File: config.mk
export PLATFORM = ihp-sg13g2
export DESIGN_NAME = mem_bus_arbiter
export DESIGN_NICKNAME = d
export VERILOG_FILES = /design/src/rtl/mem_bus_arbiter_pkg.sv /design/src/rtl/arb_owner_fifo.sv /design/src/rtl/mem_bus_arbiter.sv
export SDC_FILE = /design/constraint.sdc
export NUM_CORES = 1
export LEC_CHECK = 0
export BUFFER_PORTS_ARGS = -buffer_cell sg13g2_buf_4
export CORE_ASPECT_RATIO = 0.8
export CORE_MARGIN = 24
export CORE_UTILIZATION = 34
export DETAILED_ROUTE_END_ITERATION = 7
export PLACE_DENSITY = 0.93
export SYNTH_ARGS = -nofsm -noshare
export SYNTH_HDL_FRONTEND = slang
export SYNTH_SLANG_ARGS = --single-unit
File: constraint.sdc
create_clock -name i_clk -period 1.61 [get_ports i_clk]
set_input_delay 0.0805 -clock i_clk [delete_from_list [all_inputs] [get_ports i_clk]]
set_output_delay 0.0805 -clock i_clk [all_outputs]
set_load 0.01 [all_outputs]
File: src/rtl/mem_bus_arbiter_pkg.sv
// Shared types for the two-master memory bus arbiter: request ids, FSM states
// and the store size encoding carried on the bus.
package mem_bus_arbiter_pkg;

   typedef enum logic [1:0] {
      MEM_BYTE = 2'b00,
      MEM_HALF = 2'b01,
      MEM_WORD = 2'b10
   } mem_w_size_e;

   typedef enum logic {
      ARB_IDLE,
      ARB_LOCKED
   } arb_state_e;

   typedef logic [0:0] arb_id_t;

   localparam arb_id_t ARB_REQ_FETCH = 1'b0;
   localparam arb_id_t ARB_REQ_DATA  = 1'b1;

endpackage

File: src/rtl/arb_owner_fifo.sv
// Records which requester owns each outstanding read so responses can be
// steered back in request order.
module arb_owner_fifo
   import mem_bus_arbiter_pkg::*;
#(
   parameter int DEPTH = 4
) (
   input  logic    i_clk,
   input  logic    i_rst,
   input  logic    push,
   input  arb_id_t push_id,
   input  logic    pop,
   output logic    full,
   output logic    empty,
   output arb_id_t head
);

   localparam int AW = $clog2(DEPTH);

   logic [AW:0] wr_ptr_q, wr_ptr_d;
   logic [AW:0] rd_ptr_q, rd_ptr_d;
   arb_id_t     mem_q [DEPTH];
   arb_id_t     mem_d [DEPTH];
   logic        do_push, do_pop;

   // Pointers carry one extra wrap bit so full and empty are distinguishable.
   assign empty = (wr_ptr_q == rd_ptr_q);
   assign full  = (wr_ptr_q[AW] != rd_ptr_q[AW]) && (wr_ptr_q[AW-1:0] == rd_ptr_q[AW-1:0]);
   assign head  = mem_q[rd_ptr_q[AW-1:0]];

   assign do_pop  = pop && !empty;
   assign do_push = push && (!full || do_pop);

   always_comb begin
      wr_ptr_d = wr_ptr_q;
      rd_ptr_d = rd_ptr_q;
      mem_d    = mem_q;
      if (do_push) begin
         mem_d[wr_ptr_q[AW-1:0]] = push_id;
         wr_ptr_d = wr_ptr_q + (AW+1)'(1);
      end
      if (do_pop) rd_ptr_d = rd_ptr_q + (AW+1)'(1);
   end

   always_ff @(posedge i_clk) begin
      if (i_rst) begin
         wr_ptr_q <= '0;
         rd_ptr_q <= '0;
      end else begin
         wr_ptr_q <= wr_ptr_d;
         rd_ptr_q <= rd_ptr_d;
      end
   end

   always_ff @(posedge i_clk) mem_q <= mem_d;

endmodule

File: src/rtl/mem_bus_arbiter.sv
// Shares one memory slave port between instruction fetch (0) and the memory
// stage (1); holds a grant until the slave accepts and routes reads back in order.
module mem_bus_arbiter
   import mem_bus_arbiter_pkg::*;
#(
   parameter int OUTSTANDING_DEPTH = 4,
   parameter int FIXED_PRIORITY    = 0
) (
   input  logic             i_clk,
   input  logic             i_rst,
   input  logic [1:0]       i_m_valid,
   output logic [1:0]       o_m_ready,
   input  logic [1:0]       i_m_w_en,
   input  logic [1:0][31:0] i_m_addr,
   input  logic [1:0][31:0] i_m_w_data,
   input  logic [1:0][1:0]  i_m_w_size,
   output logic [1:0]       o_m_r_valid,
   output logic [31:0]      o_m_r_data,
   output logic             o_s_valid,
   input  logic             i_s_ready,
   output logic             o_s_w_en,
   output logic [31:0]      o_s_addr,
   output logic [31:0]      o_s_w_data,
   output mem_w_size_e      o_s_w_size,
   input  logic             i_s_r_valid,
   input  logic [31:0]      i_s_r_data
);

   arb_state_e state_q, state_d;
   arb_id_t    lock_id_q, lock_id_d;
   arb_id_t    last_grant_q, last_grant_d;
   arb_id_t    winner, sel, fifo_head;
   logic [1:0] eligible;
   logic       accept, can_push, push, pop, fifo_full, fifo_empty;

   assign pop      = i_s_r_valid && !fifo_empty && !i_rst;
   // A pop in the same cycle frees the slot a new read needs.
   assign can_push = !fifo_full || pop;

   always_comb begin
      eligible = '0;
      for (int i = 0; i < 2; i++) eligible[i] = i_m_valid[i] && (i_m_w_en[i] || can_push);

      if (&eligible) winner = (FIXED_PRIORITY != 0) ? ARB_REQ_DATA : ~last_grant_q;
      else           winner = eligible[1] ? ARB_REQ_DATA : ARB_REQ_FETCH;

      state_d      = state_q;
      lock_id_d    = lock_id_q;
      last_grant_d = last_grant_q;
      sel          = winner;
      o_s_valid    = 1'b0;
      case (state_q)
         ARB_IDLE: begin
            sel       = winner;
            o_s_valid = !i_rst && (|eligible);
         end
         ARB_LOCKED: begin
            sel       = lock_id_q;
            o_s_valid = !i_rst && eligible[lock_id_q];
         end
         default: state_d = ARB_IDLE;
      endcase

      accept = o_s_valid && i_s_ready;
      if (accept) begin
         last_grant_d = sel;
         state_d      = ARB_IDLE;
      end else if (o_s_valid) begin
         lock_id_d = sel;
         state_d   = ARB_LOCKED;
      end
   end

   assign push        = accept && !i_m_w_en[sel];
   assign o_m_ready   = accept ? (2'b01 << sel) : 2'b00;
   assign o_m_r_valid = pop ? (2'b01 << fifo_head) : 2'b00;
   assign o_m_r_data  = i_s_r_data;
   assign o_s_w_en    = i_m_w_en[sel];
   assign o_s_addr    = i_m_addr[sel];
   assign o_s_w_data  = i_m_w_data[sel];
   assign o_s_w_size  = mem_w_size_e'(i_m_w_size[sel]);

   always_ff @(posedge i_clk) begin
      if (i_rst) begin
         state_q      <= ARB_IDLE;
         lock_id_q    <= ARB_REQ_FETCH;
         last_grant_q <= ARB_REQ_DATA;
      end else begin
         state_q      <= state_d;
         lock_id_q    <= lock_id_d;
         last_grant_q <= last_grant_d;
      end
   end

   arb_owner_fifo #(.DEPTH(OUTSTANDING_DEPTH)) u_owner_fifo (
      .i_clk   (i_clk),
      .i_rst   (i_rst),
      .push    (push),
      .push_id (sel),
      .pop     (pop),
      .full    (fifo_full),
      .empty   (fifo_empty),
      .head    (fifo_head)
   );

   // A response with nothing outstanding is a slave protocol error; it is dropped.
   assert property (@(posedge i_clk) disable iff (i_rst) !(i_s_r_valid && fifo_empty));

endmodule

==> results.yml, run 1 <==
outcome:
  status: "finished clean"
timing:
  drv_slew: 0
  rsz0062_at_grt: "yes"
  tightest_slew_ns: 0.292
  max_freq_mhz: 629
  fin_crit_ns: 1.59
  post-route-period-util_pct: 98.7
  fanout_violations: 0
  setup_viol: 0
  clock_skew_ns: 0.00369
  maxSlewHeadroom_pct: 88.4
  hold_viol: 0
worst_setup_path:
  timing.rr.start: "u_owner_fifo.rd_ptr_q[1]"
  reg2reg_slack_ns: 0.12
  worst_r2r_endpoint: "u_owner_fifo.mem_q[2]"
  worstPathMaxFanout: 8
  crit_arrival_ns: 1.51
  cp-end-kind: "primary output"
  worstRegToRegCells: 7
  critPathKind: "register to primary output"
  required_ns: 1.53
  start_kind: "register"
finish:
  multi_input_area_um2: 2050
  final_nets: 597
  num_antenna_cells: 0
  final_util_pct: 78.6
  register_area_um2: 640
  drive_gt1_share_pct: 54.7
  syn2layout_area_growth_pct: 115
  nFillCells: 331
die:
  die-width_um: 155
  tap_cells: 0
  die_area_um2: 20600
  placement_rows: 21
  die_h_um: 133
  coreArea_um2: 8460
  initial_core_util_pct: 36.7
  ios: 276
clocking:
  clock_sinks: 13
  cts_made_buffers: 3
  cts-root-buf: "buf_4"
  insertion_delay_ns: 0.18
  holdBufCountCts: 0
  cts-htree-levels: 1
  clock_path_buffers: 2
  clkTransAtPathRegs_ns: 0.05
  cts_tree: "done"
yosys:
  synth-seq-cells: 13
  yosysWarnings: 1
  syn_avg_cell_area_um2: 14.8
  synthMostInstantiatedCell: "mux2_1"
  yosys-top-cells-count: "mux2_1, buf_1, dfrbpq_1, nor2_1"
  netlist_instances: 210
  synth_top_area_share_pct: 41.5
  synth_top_area_cell: "mux2_1"
  yosysSeqAreaShare_pct: 20.5
  syn_area_um2: 3100
  ys_types: 27
  ys.flop_type: "dfrbpq_1"
  synth_area_leaders: "mux2_1, dfrbpq_1, buf_1"
drt:
  viasPerCell: 5.08
  wl_metal3_mm: 7.68
  routed-wl-metal4_um: 200
  routed_wirelength_mm: 15.5
  drtPass1Iterations: 4
  antenna_left: 0
  drt_iter0_markers: 133
  wl_per_cell_um: 36.5
  num_vias: 2153
  wl_metal2_mm: 7.58
  drc: 0
worst_hold_path:
  hp-class: "primary input to register"
  whs_endpoint: "state_q"
  worstHoldStart: "i_rst"
  hold_depth: 2
pwr:
  peakVddDrop_uv: 1820
  power_uw: 1490
  leakagePower_uw: 0.203
  p_per_area_nw_per_um2: 225
global_route:
  grt_pass1_vias: 2342
  grt_use_total_pct: 9.45
  grt_antenna_before_repair: 0
  grt_pass1_wl_mm: 20.4
  overflow: 0
  grt_start_max_net_pins: 9
placed_design:
  hpwlAfterDp_mm: 13.7
  routabilityCongestion: 0.683
  io_buffers: 211
flow_run:
  drv_cap: 0
-- cell type report --
type	count	share of cell area, %
Clock inverter	1	0.0818
Multi-Input combinational cell	148	30.9
Sequential cell	13	9.63
Timing Repair Buffer	240	56.8
Inverter	6	0.491
Clock buffer	3	0.655
Tie cell	13	1.42
-- registers in the layout (all words and copies together) (netlist names) --
register and count:
u_owner_fifo.mem_q 4, u_owner_fifo.wr_ptr_q 3, u_owner_fifo.rd_ptr_q 3, state_q 1, last_grant_q 1, lock_id_q 1
-- stage by stage --
| step | hold slack, ns | setup WS [ns] | cell area, um2 | cells | TNS (ns) |
|---|---|---|---|---|---|
| floorplan | 0.216 | 0.329 | 3190 | 222 | 0 |
| CTS | 0.0439 | -0.00356 | 6130 | 413 | -0.00356 |
| detailed placement | 0.161 | 0.0596 | 6020 | 409 | 0 |
| finish | 0.0541 | 0.0210 | 6650 | 424 | 0 |
| global route | 0.0390 | -0.101 | 6650 | 424 | -4.14 |
| global placement | 0.161 | 0.0996 | 6020 | 409 | 0 |
-- power breakdown --
part           switching (uW)  total [uW]  internal (uW)
Sequential               11.9         480            468
Clock                    70.7         141           70.7
Combinational             278         872            594
Total                     361        1490           1130
-- what timing repair did --
item	in CTS	in global routing
setup buffers	0	11
endpoints found under the setup margin	60	66
pin swaps	3	4
resized for setup	17	42
-- placed cells by master (no fill, tap or decap), types with 3 or more instances in the layout --
master | netlist | final
a21oi_1 | 8 | 8
and2_1 | 6 | 6
buf_1 | 33 | 15
buf_16 | 0 | 6
buf_4 | 7 | 196
buf_8 | 1 | 25
dfrbpq_1 | 13 | 11
inv_1 | 6 | 7
mux2_1 | 71 | 71
nand2_1 | 8 | 8
nand2b_1 | 3 | 3
nand3_1 | 8 | 8
nor2_1 | 11 | 11
nor2b_1 | 6 | 5
nor3_1 | 3 | 3
o21ai_1 | 6 | 6
tiehi | 1 | 13
xnor2_1 | 3 | 3
xor2_1 | 4 | 4
-- cells by family after synthesis --
group | count (synthesis) | share of synthesized area [%]
flip-flops | 13 | 20.5
other | 1 | 0.234
multiplexers | 72 | 42.8
XOR/XNOR | 7 | 3.28
buffers and inverters | 48 | 13.1
AO/OA/AOI/OAI | 17 | 5.21
AND/OR/NAND/NOR | 52 | 14.9
-- worst max-delay path by stage --
stage	start	endpoint	depth (start not counted)
after floorplan	u_owner_fifo.rd_ptr_q[0]	u_owner_fifo.mem_q[2]	6
after global placement	u_owner_fifo.rd_ptr_q[1]	o_s_addr[14]	8
after detailed placement	u_owner_fifo.rd_ptr_q[1]	o_s_addr[14]	8
after CTS	u_owner_fifo.rd_ptr_q[0]	o_s_w_data[14]	8
after global routing	u_owner_fifo.rd_ptr_q[1]	o_s_addr[24]	9
final	u_owner_fifo.rd_ptr_q[1]	o_s_addr[24]	9
-- worst max-delay path, cell delays in order, from the launching register on --
cell and delay [ns]:
dfrbpq_2 0.21, xor2_1 0.12, or4_2 0.27, o21ai_1 0.11
o21ai_1 0.10, buf_4 0.11, buf_8 0.10, buf_1 0.08
mux2_1 0.15, buf_4 0.10
-- per-layer routing --
layer	vias up	share of wire [%]	GRT usage, %
Metal5	-	0	0
Metal4	0	1.3	0.177
Metal3	36	50	17.1
Metal2	987	49	20.9
Metal1	1130	-	-
(Power assumes the default switching activity.)
==> run 2, diff against run 1 <==
Clock period 1.61 ns to 1.53 ns, I/O delays scaled along.
==> run 2 against run 1 <==
Core utilization decreased by 4.6 points. Design area decreased by 5.8%. Flip-flop and latch count unchanged. Non-clock buffer count decreased by 1. Die area unchanged.
==> results.yml, run 2 (same netlist as run 1, synthesis figures left out) <==
finish:
  reg.largest.list: "u_owner_fifo.mem_q x4, u_owner_fifo.rd_ptr_q x3, u_owner_fifo.wr_ptr_q x3"
  final_common_cell: "buf_4"
  final_nets: 596
  fin_area_um2: 6260
  final_util_pct: 74.0
  num_antenna_cells: 0
  largest_reg_flops: 4
  syn2layout_area_growth_pct: 102
  mostFrequentLayoutCells: "buf_4, mux2_1, buf_1"
  regMostFlops: "u_owner_fifo.mem_q"
  drive_gt1_share_pct: 54.4
  nFillCells: 360
clocking:
  cts-htree-levels: 1
  cts_made_buffers: 3
  clock_path_buffers: 2
  cts_tree: "done"
  clock_sinks: 13
  clkTransAtPathRegs_ns: 0.05
  holdBufCountCts: 0
  insertion_delay_ns: 0.18
  cts-root-buf: "buf_4"
worst_setup_path:
  crit_family: "buffers and inverters"
  crit_arrival_ns: 1.43
  worstRegToRegCells: 8
  cp-end-kind: "primary output"
  required_ns: 1.45
  critPathMaxStageDelay_ns: 0.26
  crit_chain: "xor2_1 -> or4_2 -> o21ai_1 -> o21ai_1 -> buf_4 -> buf_8 -> mux2_1 -> buf_4"
  worstPathMaxFanout: 8
  cp.depth: 8
  critPathKind: "register to primary output"
  start_kind: "register"
  slowest_stage: "or4_2"
  crit_buf_inv: 3
timing:
  maxSlewHeadroom_pct: 91.9
  setup_viol: 0
  fanout_violations: 0
  tightest_slew_ns: 0.203
  clock_skew_ns: 0.00341
  rsz0062_at_grt: "yes"
  hold_viol: 0
  setup-tns-final_ns: 0
  layout_setup_ws_ns: 0.0187
  drv_slew: 0
  fin_crit_ns: 1.51
  max_freq_mhz: 662
  post-route-period-util_pct: 98.8
worst_hold_path:
  hold_depth: 2
  hp-class: "primary input to register"
die:
  placement_rows: 21
  die-width_um: 155
  die_h_um: 133
  die_area_um2: 20600
  initial_core_util_pct: 36.7
  coreArea_um2: 8460
  tap_cells: 0
  ios: 276
drt:
  num_vias: 2122
  routed_wirelength_mm: 15.0
  drc: 0
  drtPass1Iterations: 4
  antenna_left: 0
  wl_per_cell_um: 35.4
  drt_iter0_markers: 227
  viasPerCell: 5.02
global_route:
  grt_pass1_vias: 2360
  grt_start_max_net_pins: 9
  grt_use_total_pct: 9.39
  overflow: 0
  grt_pass1_wl_mm: 20.4
  grt_antenna_before_repair: 0
pwr:
  switchingPower_uw: 358
  seqPwrFrac_pct: 34.4
  power_uw: 1460
  swShare_pct: 24.5
  p_clk_share_pct: 10.3
  p_comb_share_pct: 55.4
  leakagePower_uw: 0.214
  peakVddDrop_uv: 2840
  p_per_area_nw_per_um2: 233
  internal-power_uw: 1100
flow_run:
  drv_cap: 0
placed_design:
  hpwlAfterDp_mm: 13.8
  routabilityCongestion: 0.674
  dpl_cell_area_um2: 6050
  io_buffers: 211
  post-place-ws_ns: 0.0902
outcome:
  status: "finished clean"
run 2: changes by cell type in the layout (fill, tap and decap cells not counted):
cell / delta
buf_4: +24
buf_8: -20
buf_16: -6
buf_2: +1
dfrbpq_1: +1
dfrbpq_2: -1
run 2: through the flow:
stage          hold slack [ns]  std cells
2_1_floorplan            0.212        222
4_1_cts                 0.0511        419
3_5_place_dp             0.153        412
3_3_place_gp             0.153        412
5_1_grt                 0.0529        423
6_report                0.0568        423
run 2: timing repair:
item,in CTS,in global routing
pin swaps,2,5
setup endpoints to repair,57,71
resized for setup,14,11
setup buffers,3,4
run 2: cell type report:
cell class                      count  area [um2]  area share, %
Clock inverter                      1        5.44         0.0869
Timing Repair Buffer              239        3390           54.2
Clock buffer                        3        43.5          0.695
Multi-Input combinational cell    148        2050           32.8
Tie cell                           13        94.3           1.51
Sequential cell                    13         639           10.2
Inverter                            6        32.7          0.521
run 2: power by group through the flow:
stage          clock network, uW  registers (uW)  logic, uW
5_1_grt                      163             504        860
4_1_cts                      153             502        790
3_3_place_gp                   0             508        758
2_1_floorplan                  0             508        341
3_5_place_dp                   0             509        774
6_report                     150             502        809
run 2: routing by layer:
metal   global-route usage [%]  wire length (um)  vias to the layer above
Metal1                       -                 -                     1127
Metal5                       0                 0                        -
Metal2                    20.7              7210                      948
Metal4                   0.177               196                        0
Metal3                    17.0              7570                       47
run 2: worst paths after layout:
| kind | startpoint | slack [ns] | end |
|---|---|---|---|
| max | u_owner_fifo.wr_ptr_q[1] | 0.02 | o_s_addr[31] |
| min | i_rst | 0.06 | u_owner_fifo.rd_ptr_q[2] |
| max reg2reg | u_owner_fifo.rd_ptr_q[2] | 0.11 | u_owner_fifo.mem_q[2] |
| min reg2reg | u_owner_fifo.mem_q[0] | 0.30 | u_owner_fifo.mem_q[0] |
==> run 3, diff against run 2 <==
Settings changed: CELL_PAD_IN_SITES_DETAIL_PLACEMENT from default to 0, CELL_PAD_IN_SITES_GLOBAL_PLACEMENT from default to 1, CORE_UTILIZATION 34 to 22, PLACE_DENSITY 0.93 to 0.94.
==> run 3 against run 2 <==
The run now ends with setup timing unresolved. Sequential share of layout area shrank 0.70 points. Critical path depth rose by 1. Core utilization decreased by 24 points. Setup slack lost 0.086 ns. Worst hold slack better by 0.047 ns. Fmax shrank 5.4%. Sequential power hardly changed. Register-to-register slack got worse by 0.08 ns. Critical endpoint is now o_s_addr[20].
==> results.yml, run 3 (same netlist as run 1, synthesis figures left out) <==
clocking:
  clkTransAtPathRegs_ns: 0.05
  cts-htree-levels: 1
  cts-root-buf: "buf_4"
  insertion_delay_ns: 0.18
  holdBufCountCts: 0
  clock_path_buffers: 2
  cts_made_buffers: 3
  clock_sinks: 13
  cts_tree: "done"
timing:
  fin_hold_ws_ns: 0.104
  rsz0062_at_grt: "yes"
  maxSlewHeadroom_pct: 91.7
  tightest_slew_ns: 0.208
  drv_slew: 0
  post-route-period-util_pct: 104
  max_freq_mhz: 626
  fin_crit_ns: 1.60
  setup_viol: 59
  setup-tns-final_ns: -2.33
  layout_setup_ws_ns: -0.0668
  hold_viol: 0
  clock_skew_ns: 0.00558
  fanout_violations: 0
worst_setup_path:
  crit_arrival_ns: 1.52
  crit_path_frequent_cell: "buf_4"
  critPathKind: "register to primary output"
  slowest_stage: "or4_2"
  reg2reg_slack_ns: 0.03
  critPathMaxStageDelay_ns: 0.27
  required_ns: 1.45
  crit_buf_inv: 4
  worstPathMaxFanout: 8
  cp-end-kind: "primary output"
  crit_chain: "xnor2_1 -> or4_2 -> o21ai_1 -> o21ai_1 -> buf_4 -> buf_8 -> buf_4 -> mux2_1 -> buf_4"
  crit_family: "buffers and inverters"
  timing.rr.start: "u_owner_fifo.rd_ptr_q[2]"
  startpoint: "u_owner_fifo.rd_ptr_q[2]"
  start_kind: "register"
outcome:
  violations: "setup timing"
  status: "complete, but fails checks"
finish:
  largest_reg_flops: 4
  drive_gt1_share_pct: 55.1
  syn2layout_area_growth_pct: 117
  regMostFlops: "u_owner_fifo.mem_q"
  reg.largest.list: "u_owner_fifo.mem_q x4, u_owner_fifo.rd_ptr_q x3, u_owner_fifo.wr_ptr_q x3"
  final_common_cell: "buf_4"
  mostFrequentLayoutCells: "buf_4, mux2_1, buf_8"
  final_nets: 607
  num_antenna_cells: 0
drt:
  viasPerCell: 4.87
  drt_iter0_markers: 118
  routed-wl-metal4_um: 55
  drtPass1Iterations: 4
  num_vias: 2115
  wl_metal3_mm: 7.36
  routed_wirelength_mm: 14.5
  wl_metal2_mm: 7.10
  antenna_left: 0
  wl_per_cell_um: 33.5
  drc: 0
global_route:
  overflow: 0
  grt_start_max_net_pins: 9
  grt_use_total_pct: 6.62
  grt_pass1_wl_mm: 19.9
  grt_pass1_vias: 2405
  grt_antenna_before_repair: 0
pwr:
  leakagePower_uw: 0.505
  peakVddDrop_uv: 2650
  p_per_area_nw_per_um2: 233
die:
  die-width_um: 181
  ios: 276
  coreArea_um2: 13500
  tap_cells: 0
  die_h_um: 154
  placement_rows: 27
  initial_core_util_pct: 22.9
  die_area_um2: 27900
worst_hold_path:
  worstHoldStart: "i_rst"
  hp-class: "primary input to register"
placed_design:
  post-place-ws_ns: 0.0527
  io_buffers: 211
  routabilityCongestion: 0.636
  hpwlAfterDp_mm: 13.1
flow_run:
  drv_cap: 0
run 3: cell count changes in the layout (fill, tap and decap cells not counted), sizes merged:
cell	change
buf	+11
run 3: path summary, 6_finish.rpt:
| check | endpoint | cells past startpoint |
|---|---|---|
| worst min register to register | u_owner_fifo.mem_q[0] | 2 |
| worst max-delay path | o_s_addr[20] | 9 |
| worst max register to register | last_grant_q | 12 |
| worst min-delay path | last_grant_q | 3 |
run 3: layout make-up:
type,count,area (um2)
fillers,779,6790
repair buffers,250,3840
multi-input cells,148,2070
flip-flops and latches,13,639
tie cells,13,94.3
clock buffers,3,43.5
inverters,6,32.7
clock inverters,1,5.44
run 3: power by group:
group,switching [uW],total [uW],internal (uW)
registers,12.7,505,492
logic,288,915,626
clock network,72.5,147,74.3
total,374,1570,1190
run 3: per-layer routing:
metal   up-vias  global-route usage (%)  share of wire, %
Metal1     1149                       -                 -
Metal2      936                    14.2                49
Metal3       24                    12.4                51
Metal4        6                  0.0807              0.38
Metal5        -                       0              0.18
run 3: stage by stage:
stage | power (uW) | instance area [um2] | util [%] | cells
detailed placement | 1290 | 6050 | 44.7 | 411
CTS | 1440 | 6150 | 45.5 | 417
global placement | 1270 | 6050 | 44.7 | 411
floorplan | 849 | 3190 | - | 222
finish | 1570 | 6730 | 49.8 | 434
global route | 1640 | 6730 | 49.8 | 434
run 3: worst reg2reg max path, stage by stage (launching register included):
cell and delay [ns]:
dfrbpq_2 0.19, xnor2_1 0.13, or4_2 0.27, o21ai_1 0.10, o21ai_1 0.10, buf_1 0.09, buf_8 0.09, buf_8 0.08
buf_16 0.07, nor2b_2 0.07, buf_1 0.08, buf_1 0.06, o21ai_1 0.05
run 3: repair_timing:
action	CTS	global route
setup buffers	2	17
pin swaps	3	8
setup endpoints to repair	51	66
resized for setup	10	49
